`config.mk`:
```
export PLATFORM = asap7
export DESIGN_NAME = square_tone_gen
export DESIGN_NICKNAME = d
export VERILOG_FILES = /design/src/rtl/tone_pkg.sv /design/src/rtl/switch_freq_map.sv /design/src/rtl/square_tone_gen.sv
export SDC_FILE = /design/constraint.sdc
export NUM_CORES = 1
export LEC_CHECK = 0
export BUFFER_PORTS_ARGS = -buffer_cell BUFx4_ASAP7_75t_R
export CAP_MARGIN = 15
export CORE_MARGIN = 1.5
export CORE_UTILIZATION = 53
export CORNER = TC
export CTS_BUF_LIST = BUFx8_ASAP7_75t_R
export DETAILED_ROUTE_END_ITERATION = 8
export GPL_ROUTABILITY_DRIVEN = 0
export HOLD_SLACK_MARGIN = 6.0
export PLACE_DENSITY = 0.87
export SLEW_MARGIN = 10
export SYNTH_ARGS = -nofsm -noshare
export SYNTH_HDL_FRONTEND = slang
export SYNTH_HIERARCHICAL = 1
export SYNTH_MINIMUM_KEEP_SIZE = 0
export SYNTH_SLANG_ARGS = --single-unit
```
`constraint.sdc`:
```
# times in ps, capacitances in fF
create_clock -name clk -period 390 [get_ports clk]
set_clock_uncertainty 15 [all_clocks]
set_input_delay 78 -clock clk [delete_from_list [all_inputs] [get_ports clk]]
set_output_delay 78 -clock clk [all_outputs]
set_load 0.5 [all_outputs]
```
`src/rtl/tone_pkg.sv`:
```
// tone_pkg: shared constants for the switch-selected square tone source.
//   WIDTH       : sample / frequency-control width
//   SW_W        : user switch width
//   HALF_PERIOD : switch index -> half-period in clocks (0 = mute)
//   MUTE        : half-period value that silences the generator
package tone_pkg;

  localparam int WIDTH = 8;
  localparam int SW_W  = 4;
  localparam int MUTE  = 0;

  typedef logic [SW_W-1:0]  sw_t;
  typedef logic [WIDTH-1:0] hp_t;

  // Packed, entry 15 first so that HALF_PERIOD[i] is table entry i.
  localparam hp_t [15:0] HALF_PERIOD = {
    8'd64, 8'd56, 8'd48, 8'd40, 8'd32, 8'd28, 8'd24, 8'd20,
    8'd16, 8'd14, 8'd12, 8'd10, 8'd8,  8'd6,  8'd4,  8'd0
  };

endpackage

```
`src/rtl/switch_freq_map.sv`:
```
// switch_freq_map: brings the asynchronous user switch into the clk domain
// and registers its half-period from the lookup table.
//   clk, rst_n        : clock, async active-low reset
//   switch            : raw user tone select (asynchronous)
//   frequency_control : registered half-period, 3 edges after switch
module switch_freq_map #(
  parameter int WIDTH = tone_pkg::WIDTH
) (
  input  logic                     clk,
  input  logic                     rst_n,
  input  logic [tone_pkg::SW_W-1:0] switch,
  output logic [WIDTH-1:0]         frequency_control
);
  import tone_pkg::*;

  sw_t sw_s1, sw_s2;

  always_ff @(posedge clk or negedge rst_n) begin
    if (!rst_n) begin
      sw_s1             <= '0;
      sw_s2             <= '0;
      frequency_control <= '0;
    end else begin
      sw_s1             <= switch;
      sw_s2             <= sw_s1;
      frequency_control <= WIDTH'(HALF_PERIOD[sw_s2]);
    end
  end

endmodule

```
`src/rtl/square_tone_gen.sv`:
```
// square_tone_gen: switch-selected full-scale square wave, one sample/clock.
//   clk, rst_n        : clock, async active-low reset
//   switch            : user tone select (asynchronous)
//   frequency_control : registered half-period in clocks, 0 = mute
//   square_out        : 0 or AMPLITUDE, period 2*frequency_control
module square_tone_gen #(
  parameter int               WIDTH     = tone_pkg::WIDTH,
  parameter logic [WIDTH-1:0] AMPLITUDE = 8'hFF
) (
  input  logic                      clk,
  input  logic                      rst_n,
  input  logic [tone_pkg::SW_W-1:0] switch,
  output logic [WIDTH-1:0]          frequency_control,
  output logic [WIDTH-1:0]          square_out
);
  import tone_pkg::*;

  localparam logic [WIDTH-1:0] ONE     = WIDTH'(1);
  localparam logic [WIDTH-1:0] MUTE_FC = WIDTH'(MUTE);

  logic [WIDTH-1:0] count;

  switch_freq_map #(.WIDTH(WIDTH)) u_map (
    .clk               (clk),
    .rst_n             (rst_n),
    .switch            (switch),
    .frequency_control (frequency_control)
  );

  // >= rather than == so a half-period that shrinks below the running count
  // toggles on the next edge; count and level are kept across tone changes
  // for phase continuity. Count never exceeds the largest table entry - 1.
  always_ff @(posedge clk or negedge rst_n) begin
    if (!rst_n) begin
      count      <= '0;
      square_out <= '0;
    end else if (frequency_control == MUTE_FC) begin
      count      <= '0;
      square_out <= '0;
    end else if (count >= frequency_control - ONE) begin
      count      <= '0;
      square_out <= (square_out == '0) ? AMPLITUDE : '0;
    end else begin
      count      <= count + ONE;
    end
  end

endmodule

```
==> results of run 1 <==
==> path summary, 6_finish.rpt <==
| path | endpoint | slack (ps) | cells after the start |
|---|---|---|---|
| setup / recovery | count[6] | 2 | 10 |
| min in group clk | u_map/sw_s1[0] | 25 | 1 |
| hold / removal | u_map/sw_s1[0] | 24 | 1 |
| setup reg to reg | count[6] | 2 | 10 |
| max in group asynchronous | count[1] | 320 | 1 |
| hold reg to reg | u_map/sw_s2[3] | 32 | 1 |
==> layer usage <==
| metal | vias up | share of wire (%) |
|---|---|---|
| M1 | 466 | - |
| M2 | 675 | 36 |
| M3 | 90 | 50 |
| M4 | 5 | 13 |
| M5 | 0 | 1.3 |
| M6 | 0 | 0 |
| M7 | - | 0 |
==> final cells by class <==
type	instances	area (um2)
Sequential cell	23	8.719
Inverter	21	0.9185
Timing Repair Buffer	26	2.552
Tie cell	25	1.094
Multi-Input combinational cell	72	8.150
Clock buffer	3	0.5249
Tap cell	42	1.225
Clock inverter	1	0.05832
Fill cell	156	10.13
==> cell families after synthesis <==
family,count (synthesis),share of synthesized area (%)
buffers and inverters,31,9.233
xor gates and xnor gates,8,7.121
and+or+nand+nor,43,22.14
adders and majority gates,2,1.800
DFF,23,46.79
AOI/OAI and AO/OA,18,12.21
other,3,0.7042
==> power groups by stage <==
stage | Sequential [mW] | Clock, mW | Combinational, mW
after CTS | 0.0911 | 0.0489 | 0.106
after floorplan | 0.0900 | 0 | 0.0824
final | 0.0914 | 0.0484 | 0.105
after global routing | 0.0923 | 0.0512 | 0.111
after detailed placement | 0.0924 | 0 | 0.103
after global placement | 0.0921 | 0 | 0.102
==> worst max-delay path, delay by kind of cell, from the launching register on <==
family | cells | cell delay [ps]
buf+inv | 1 | 13
compound gates | 2 | 49
flops | 1 | 54
simple gates | 6 | 187
fa+ha+maj | 1 | 50
==> through the flow <==
step           hold slack [ps]  std cells
2_1_floorplan            31.63        150
4_1_cts                  24.66        211
5_1_grt                  23.46        213
3_5_place_dp             33.10        205
3_3_place_gp             31.82        205
6_report                 24.06        213
==> state kept, by name, indices dropped and copies added (netlist names) <==
register,count
count,8
u_map/sw_s2,4
u_map/frequency_control,6
square_out,1
u_map/sw_s1,4
==> repair_timing <==
item                       4_1_cts  5_1_grt
setup endpoints to repair        5        9
hold buffers                     0        0
pin swaps                        5       10
setup buffers                    1        2
cloned                           1        0
hold endpoints to repair         0        0
==> placed cells by master (no fill, tap or decap), drive strengths merged <==
cell / instances
AND2: 8
AND3: 10
AND4: 1
AO21: 4
AO22: 1
AO221: 3
AO32: 1
AOI21: 2
BUF: 29
DFFASRHQN: 23
FA: 1
INV: 22
MAJ: 1
NAND2: 6
NOR2: 3
NOR3: 1
OA21: 3
OA211: 1
OA31: 2
OAI21: 1
OR2: 4
OR3: 7
OR4: 3
OR5: 1
TIEHI: 23
TIELO: 2
XNOR2: 5
XOR2: 3
==> reports/metrics.yaml, run 1 <==
placement:
  dpl.hpwl_um: 247
  postPlaceCellArea_um2: 22.31
  dp_slack_ps: -2.023
  place.port_buffers: 19
sta:
  drv_slew: 0
  finalCriticalPeriod_ps: 387.7
  grt_setup_unrepaired: "yes"
  hold_viol: 0
  post-route-period-util_pct: 99.40
  setup_tns_ps: 0
  fmax_mhz: 2580
  tightest_slew_ps: 70.91
  max_slew_margin_pct: 77.84
  setup_violations: 0
  layout_setup_ws_ps: 2.334
cells_and_area:
  nets: 179
  syn2layout_area_growth_pct: 24.73
  design_area_um2: 23.24
  postLayoutCoreUtil_pct: 69.64
  antenna_cells: 0
  drive_gt1_share_pct: 37.43
critical_path:
  crit_fanout: 5
  cp-start-kind: "flip-flop"
  cpPeakStageDelay_ps: 56
  required_ps: 403
  arrival_ps: 401
  crit_start: "u_map/frequency_control[2]"
  end_kind: "flip-flop"
  crit_chain: "INVx1, OR4x2, NOR2x2, FAx1, OR2x2, OA31x2, AND3x1, AOI21x1, NAND2x2, AND3x2"
  worstSetupPathType: "flip-flop to flip-flop"
  r2r-start: "u_map/frequency_control[2]"
  slowest_stage: "OR4x2"
grt:
  grt_pass1_wl_um: 505
  grt.busiest_layer: "M3"
  globalRoutem2Util_pct: 9.910
  grt_usage_pct: 4.990
  grt_pass1_vias: 1160
  grt.overflow.total: 0
  grt.m3_usage_pct: 10.38
  gr-usage-m4_pct: 2.706
  grt_max_degree: 24
yosys:
  synth.area.top_cells: "DFFASRHQNx1 (47%), INVx1 (4.9%), AND2x2 (3.8%), BUFx2 (3.5%), OR3x1 (3.3%)"
  yosysUniqueCellTypes: 37
  synth.ff_latch_count: 23
  yosysTopAreaCell: "DFFASRHQNx1"
  synthMostInstantiatedCell: "DFFASRHQNx1"
  synth_area_per_cell_um2: 0.1456
  synth_common_cells: "DFFASRHQNx1 (23), INVx1 (21), BUFx2 (9)"
  netlist_area_um2: 18.63
  ys_seq_area_share_pct: 46.79
  synthFlopType: "DFFASRHQNx1"
  synth.top_cell.area_share_pct: 46.79
  syn_inst: 128
  yosysWarningCount: 33
  synthArstFlopShare_pct: 100.0
pwr:
  cellPowerDensity_nw_per_um2: 10540
  leakage_nw: 15.70
  switchingPower_uw: 79.50
  share_comb_of_total_power_pct: 42.9
  clockPowerShare_pct: 19.8
  p_total_uw: 244.9
  switching_share_pct: 32.46
  p_int_uw: 165.4
  irDropWorstVdd_mv: 5.741
  seqPwrFrac_pct: 37.3
clock_network:
  cts_sinks: 23
  htree_levels: 1
  cts_buffers: 3
  clock_latency_ps: 45
  clockRootBuffer: "BUFx8"
  cts_tree: "built"
  post_cts_resize_count: 0
  cts_buffer_depth: 2
  clk_pin_slew_ps: 16
detailed_routing:
  drc: 0
  drt-total-wl_um: 306
  wl_m3_um: 153
  antenna_left: 0
  drt-m2-wl_um: 109
  via_count: 1236
  wl_per_cell_um: 1.437
  drtIter0Drc: 30
  routed-wl-m4_um: 39
  firstDrtPassIters: 2
  avgViaCountPerCell: 5.803
run_status:
  status: "complete, no violations"
floorplan:
  io-pin-count: 22
  dieHeight_um: 8.929
  fp-row-count: 21
  core_area_um2: 33.37
  start_util_pct: 55.83
  die_w_um: 8.929
  die-area_um2: 79.73
worst_hold_path:
  worstHoldPathType: "primary input to async pin"
job:
  drv_cap: 0
(Power assumes the default switching activity.)
==> run 2, diff against run 1 <==
- ABC_AREA: default -> 1
- CORE_UTILIZATION: 53 -> 54
==> reports/metrics.yaml, run 2 <==
cells_and_area:
  fin_cells: 264  # +24%
  top_register: "count"
  antenna_cells: 0  # unchanged
  syn2layout_area_growth_pct: 20.24
  final_common_cell: "INVx1"
  largest_reg_flops: 8  # unchanged
  largest_registers: "count (8), u_map/frequency_control (6)"
  nets: 226  # +26%
  drive_gt1_share_pct: 27.98  # -9.4 points
  layout_common_cells: "INVx1 (32), DFFASRHQNx1 (23), TIEHIx1 (23)"
critical_path:
  crit_fanout: 7  # +2
  cp-start-kind: "flip-flop"
  reg2reg_depth: 11  # +1
  crit_start: "u_map/frequency_control[3]"
  r2r_slack_ps: 27  # +24 ps
  endpoint: "count[7]"
  r2r-start: "u_map/frequency_control[3]"
  timing.rr.end: "count[7]"
  required_ps: 402  # about the same
  end_kind: "flip-flop"
  arrival_ps: 375  # -26 ps
  worstSetupPathType: "flip-flop to flip-flop"
sta:
  finalCriticalPeriod_ps: 363.3  # -24.39 ps
  setup_tns_ps: 0  # unchanged
  drv_slew: 0  # unchanged
  holdWs_ps: 23.74  # -0.3239 ps
  fmax_mhz: 2753  # +6.7%
  max_slew_margin_pct: 77.76  # about the same
  tightest_slew_ps: 71.16  # +0.2481 ps
  hold_viol: 0  # unchanged
  setup_violations: 0  # unchanged
  grt_setup_unrepaired: "no"
  post-route-period-util_pct: 93.15  # -6.3 points
pwr:
  p_total_uw: 272.8  # +11%
  cellPowerDensity_nw_per_um2: 9720  # -7.8%
  switching_share_pct: 38.90  # +6.4 points
  p_int_uw: 166.7  # +0.76%
  clockPowerShare_pct: 17.6  # -2.2 points
  seqPwrFrac_pct: 32.7  # -4.6 points
  share_comb_of_total_power_pct: 49.6  # +6.7 points
  leakage_nw: 18.88  # +20%
  switchingPower_uw: 106.1  # +33%
  irDropWorstVdd_mv: 2.939  # -49%
yosys:
  synth.top_cell.area_share_pct: 37.35  # -9.4 points
  synth_compound_area_share_pct: 17.30  # +5.1 points
  synth.area.top_cells: "DFFASRHQNx1 (37%), OAI21x1 (8.5%), NOR2x1 (7.9%), AOI21x1 (6.5%), INVx1 (6.2%)"
  synthFlopType: "DFFASRHQNx1"
  ys_seq_area_share_pct: 37.35  # -9.4 points
  yosysTopAreaCell: "DFFASRHQNx1"
  yosysUniqueCellTypes: 28  # -24%
  synthArstFlopShare_pct: 100.0  # unchanged
  yosysWarningCount: 33  # unchanged
  netlist_area_um2: 23.34  # +25%
  synth_comb_area_leader: "simple AND/OR/NAND/NOR gates"
  synth_area_per_cell_um2: 0.1326  # -8.9%
  synth.ff_latch_count: 23  # unchanged
  synthMostInstantiatedCell: "INVx1"
  synth_common_cells: "INVx1 (33), DFFASRHQNx1 (23), NOR2x1 (21)"
  synth_fa_ha_area_share_pct: 1.437  # -0.36 points
  synth_simple_gate_area_share_pct: 24.11  # +2.0 points
  synthXorXnorAreaFrac_pct: 8.307  # +1.2 points
  syn_inst: 176  # +38%
clock_network:
  clk_pin_slew_ps: 16  # about the same
  cts_sinks: 23  # unchanged
  clockRootBuffer: "BUFx8"
  postCtsHoldBufs: 0  # unchanged
  htree_levels: 1  # unchanged
  clock_latency_ps: 45  # about the same
  cts_buffer_depth: 2  # unchanged
  cts_buffers: 3  # unchanged
  cts_tree: "built"
placement:
  place.port_buffers: 19  # unchanged
  dp.cells: 259  # +26%
  dpl.hpwl_um: 293.5  # +19%
detailed_routing:
  drtIter0Drc: 25  # -17%
  firstDrtPassIters: 4  # +2
  avgViaCountPerCell: 5.277  # -9.1%
  drt-total-wl_um: 332  # +8.5%
  drc: 0  # unchanged
  antenna_left: 0  # unchanged
  via_count: 1393  # +13%
  wl_per_cell_um: 1.258  # -12%
floorplan:
  start_util_pct: 57.53  # +1.7 points
  die-area_um2: 91.66  # +15%
  io-pin-count: 22  # unchanged
  dieHeight_um: 9.574  # +7.2%
  core_area_um2: 40.58  # +22%
  fp-row-count: 23  # +9.5%
  die_w_um: 9.574  # +7.2%
grt:
  grt_pass1_wl_um: 592  # +17%
  grt.overflow.total: 0  # unchanged
  grt_usage_pct: 4.966  # -0.024 points
  grt_max_degree: 24  # unchanged
  grt_pass1_vias: 1376  # +19%
job:
  drv_cap: 0  # unchanged
run_status:
  status: "complete, no violations"
worst_hold_path:
  worstHoldPathType: "primary input to async pin"
run 2: changes by cell type in the layout (fill, tap and decap cells not counted), sizes merged, moves of 4 or more:
cell   delta
NAND3     +5
OAI21    +16
NOR2     +23
XOR2      +6
OR3       -7
AOI21    +11
INV      +17
OR2       -4
AND3      -6
AND2      -6
NAND2     +9
run 2: power by group through the flow:
stage	clock network [mW]	logic, mW	registers [mW]
finish	0.0481	0.135	0.0893
global route	0.0503	0.143	0.0906
CTS	0.0486	0.136	0.0896
detailed placement	0	0.135	0.0909
global placement	0	0.134	0.0906
floorplan	0	0.115	0.0861
run 2: worst min path at each step:
stage / end / slack (ps)
6_report: count[6] / 24
3_5_place_dp: u_map/sw_s2[3] / 33
3_3_place_gp: u_map/sw_s2[2] / 33
4_1_cts: count[6] / 25
2_1_floorplan: u_map/sw_s2[0] / 32
5_1_grt: count[6] / 24
run 2: what timing repair did:
item / 4_1_cts / 5_1_grt
setup buffers: 0 / 1
endpoints found under the setup margin: 0 / 2
gates resized for setup: 0 / 0
run 2: logic make-up after synthesis:
logic type / after synthesis
simple gates: 53
compound gates: 35
flops: 23
xor+xnor: 12
buf+inv: 48
other cells: 3
fa+ha+maj: 2
run 2: critical path, cell delays in order, from the launching register on:
cell and delay [ps]:
DFFASRHQNx1 56, INVx1 27, NOR2x2 21, NAND3x2 22, NOR2x2 18, FAx1 53, INVx1 25, OAI21x1 16
NOR2x2 16, NAND2x1 29, NAND2x2 27, NOR2x1 16
run 2: layer usage:
| layer | GRT usage (%) | routed length, um | up-vias |
|---|---|---|---|
| M7 | 0 | 0 | - |
| M2 | 10.92 | 128 | 752 |
| M3 | 10.56 | 177 | 44 |
| M4 | 1.232 | 15 | 19 |
| M6 | 0 | 0 | 0 |
| M1 | - | - | 578 |
| M5 | 1.277 | 10 | 0 |
run 2: per-stage QoR:
stage | util [%] | cell area (um2) | worst slack [ps]
floorplan | - | 24.32 | 0.8887
global placement | 67.52 | 27.40 | 18.39
detailed placement | 67.52 | 27.40 | 12.58
CTS | 68.95 | 27.98 | 15.13
global route | 69.17 | 28.07 | 10.58
finish | 69.17 | 28.07 | 26.72
run 2: final cells by class:
type / instances / area (um2)
tie: 25 / 1.094
sequential: 23 / 8.719
timing repair buffer: 26 / 2.552
inverter: 38 / 1.837
fill: 193 / 12.51
clock buffer: 3 / 0.5249
multi-input combinational: 102 / 11.94
tap: 46 / 1.341
clock inverter: 1 / 0.05832
==> run 3, diff against run 2 <==
- BUFFER_PORTS_ARGS: -buffer_cell BUFx4_ASAP7_75t_R -> -buffer_cell BUFx2_ASAP7_75t_R
==> reports/metrics.yaml, run 3 (synthesis gave the netlist of run 2 again) <==
sta:
  grt_setup_unrepaired: "no"
  fmax_mhz: 2661  # -3.3%
  finalCriticalPeriod_ps: 375.8  # +12.47 ps
  post-route-period-util_pct: 96.35  # +3.2 points
  drv_slew: 0  # unchanged
  hold_viol: 0  # unchanged
  setup_tns_ps: 0  # unchanged
  max_slew_margin_pct: 69.61  # -8.2 points
  tightest_slew_ps: 97.25  # +26.08 ps
  setup_violations: 0  # unchanged
pwr:
  p_int_uw: 157.0  # -5.8%
  seqPwrFrac_pct: 34.1  # +1.4 points
  switching_share_pct: 40.21  # +1.3 points
  share_comb_of_total_power_pct: 47.7  # -1.9 points
  irDropWorstVdd_mv: 2.724  # -7.3%
  switchingPower_uw: 105.6  # -0.51%
  clockPowerShare_pct: 18.1  # +0.5 points
  cellPowerDensity_nw_per_um2: 9575  # -1.5%
  leakage_nw: 17.73  # -6.1%
run_status:
  status: "complete, no violations"
grt:
  grt_pass1_wl_um: 581  # -1.9%
  grt.overflow.total: 0  # unchanged
  grt_max_degree: 24  # unchanged
  grt.m3_usage_pct: 10.56  # unchanged
  grt.busiest_layer: "M3"
  grt_pass1_vias: 1348  # -2.0%
  grt_usage_pct: 4.957  # -0.0091 points
  gr-usage-m4_pct: 0.8212  # -0.41 points
  globalRoutem2Util_pct: 10.49  # -0.42 points
cells_and_area:
  syn2layout_area_growth_pct: 17.49
  final_common_cell: "INVx1"
  design_area_um2: 27.43  # -2.3%
  fill_cells: 208  # +7.8%
  antenna_cells: 0  # unchanged
  largest_registers: "count (8), u_map/frequency_control (6)"
  drive_gt1_share_pct: 27.65  # -0.33 points
  nets: 225  # -0.44%
  largest_reg_flops: 8  # unchanged
  top_register: "count"
  layout_common_cells: "INVx1 (32), DFFASRHQNx1 (23), TIEHIx1 (23)"
clock_network:
  htree_levels: 1  # unchanged
  cts_buffer_depth: 2  # unchanged
  cts_sinks: 23  # unchanged
  clockRootBuffer: "BUFx8"
  cts_buffers: 3  # unchanged
  postCtsSetupRepairBufs: 0  # unchanged
  clock_latency_ps: 45  # about the same
  post_cts_resize_count: 0  # unchanged
  cts_tree: "built"
  postCtsHoldBufs: 0  # unchanged
  clk_pin_slew_ps: 16  # about the same
critical_path:
  end_kind: "flip-flop"
  r2r_slack_ps: 14  # -12 ps
  arrival_ps: 387  # +12 ps
  slowest_stage: "FAx1"
  path_buf_inv: 2  # unchanged
  worstSetupPathType: "flip-flop to flip-flop"
  cpMostUsedCell: "NOR2x2"
  crit_chain: "INVx1, NOR2x2, NAND3x2, NOR2x2, FAx1, INVx1, OAI21x1, NOR2x2, NAND2x1, NAND2x2, NOR2x1"
  crit_fanout: 7  # unchanged
  required_ps: 402  # about the same
  cpPeakStageDelay_ps: 62  # +6 ps
  cp-start-kind: "flip-flop"
  path_delay_family: "simple AND/OR/NAND/NOR gates"
detailed_routing:
  firstDrtPassIters: 2  # -2
  via_count: 1388  # -0.36%
  drc: 0  # unchanged
  wl_per_cell_um: 1.274  # +1.3%
  antenna_left: 0  # unchanged
  drtIter0Drc: 22  # -12%
  avgViaCountPerCell: 5.278  # about the same
  drt-total-wl_um: 335  # +0.90%
floorplan:
  core_area_um2: 40.58  # unchanged
  die-area_um2: 91.66  # unchanged
  fp-row-count: 23  # unchanged
  start_util_pct: 57.53  # unchanged
  die_w_um: 9.574  # unchanged
  dieHeight_um: 9.574  # unchanged
  io-pin-count: 22  # unchanged
placement:
  postPlaceCellArea_um2: 26.84  # -2.0%
  dpl.hpwl_um: 297.5  # +1.4%
  place.port_buffers: 19  # unchanged
worst_hold_path:
  worstHoldPathType: "primary input to flip-flop"
job:
  drv_cap: 0  # unchanged
==> run 3: cell type report <==
class | count | area [um2] | area share [%]
Tap cell | 46 | 1.341 | 4.891
Tie cell | 25 | 1.094 | 3.987
Clock buffer | 3 | 0.5249 | 1.914
Timing Repair Buffer | 25 | 1.910 | 6.964
Clock inverter | 1 | 0.05832 | 0.2127
Sequential cell | 23 | 8.719 | 31.79
Inverter | 38 | 1.837 | 6.699
Multi-Input combinational cell | 102 | 11.94 | 43.54
==> run 3: path summary, 6_finish.rpt <==
check                                      startpoint                          to  depth (start not counted)
max                        u_map/frequency_control[3]                    count[6]                         11
min                                         switch[0]              u_map/sw_s1[0]                          1
max reg2reg                u_map/frequency_control[3]                    count[6]                         11
min reg2reg                            u_map/sw_s1[3]              u_map/sw_s2[3]                          1
max in group asynchronous                       rst_n  u_map/frequency_control[1]                          1
min in group asynchronous                       rst_n                    count[6]                          1
==> run 3: power by group through the flow <==
stage | combinational, mW | sequential (mW) | clock [mW]
floorplan | 0.115 | 0.0861 | 0
global placement | 0.125 | 0.0906 | 0
detailed placement | 0.126 | 0.0910 | 0
CTS | 0.127 | 0.0897 | 0.0485
global route | 0.133 | 0.0907 | 0.0506
finish | 0.125 | 0.0896 | 0.0476
==> run 3: routing by layer <==
layer	routed length [um]	part of all wire, %	vias to the layer above
M2	122	36	745
M7	0	0	-
M6	0	0	0
M5	16	4.8	0
M3	179	53	46
M1	-	-	577
M4	17	5.1	20
==> run 3: metrics by stage <==
stage	hold slack [ps]	power (mW)	cells	util [%]	worst slack (ps)
finish	18.72	0.2626	263	67.59	14.25
global route	16.91	0.2742	263	67.59	1.438
CTS	18.40	0.2650	263	67.59	12.75
detailed placement	32.91	0.2171	259	66.15	10.27
global placement	32.60	0.2155	259	66.15	18.73
floorplan	31.63	0.2007	198	-	0.8887
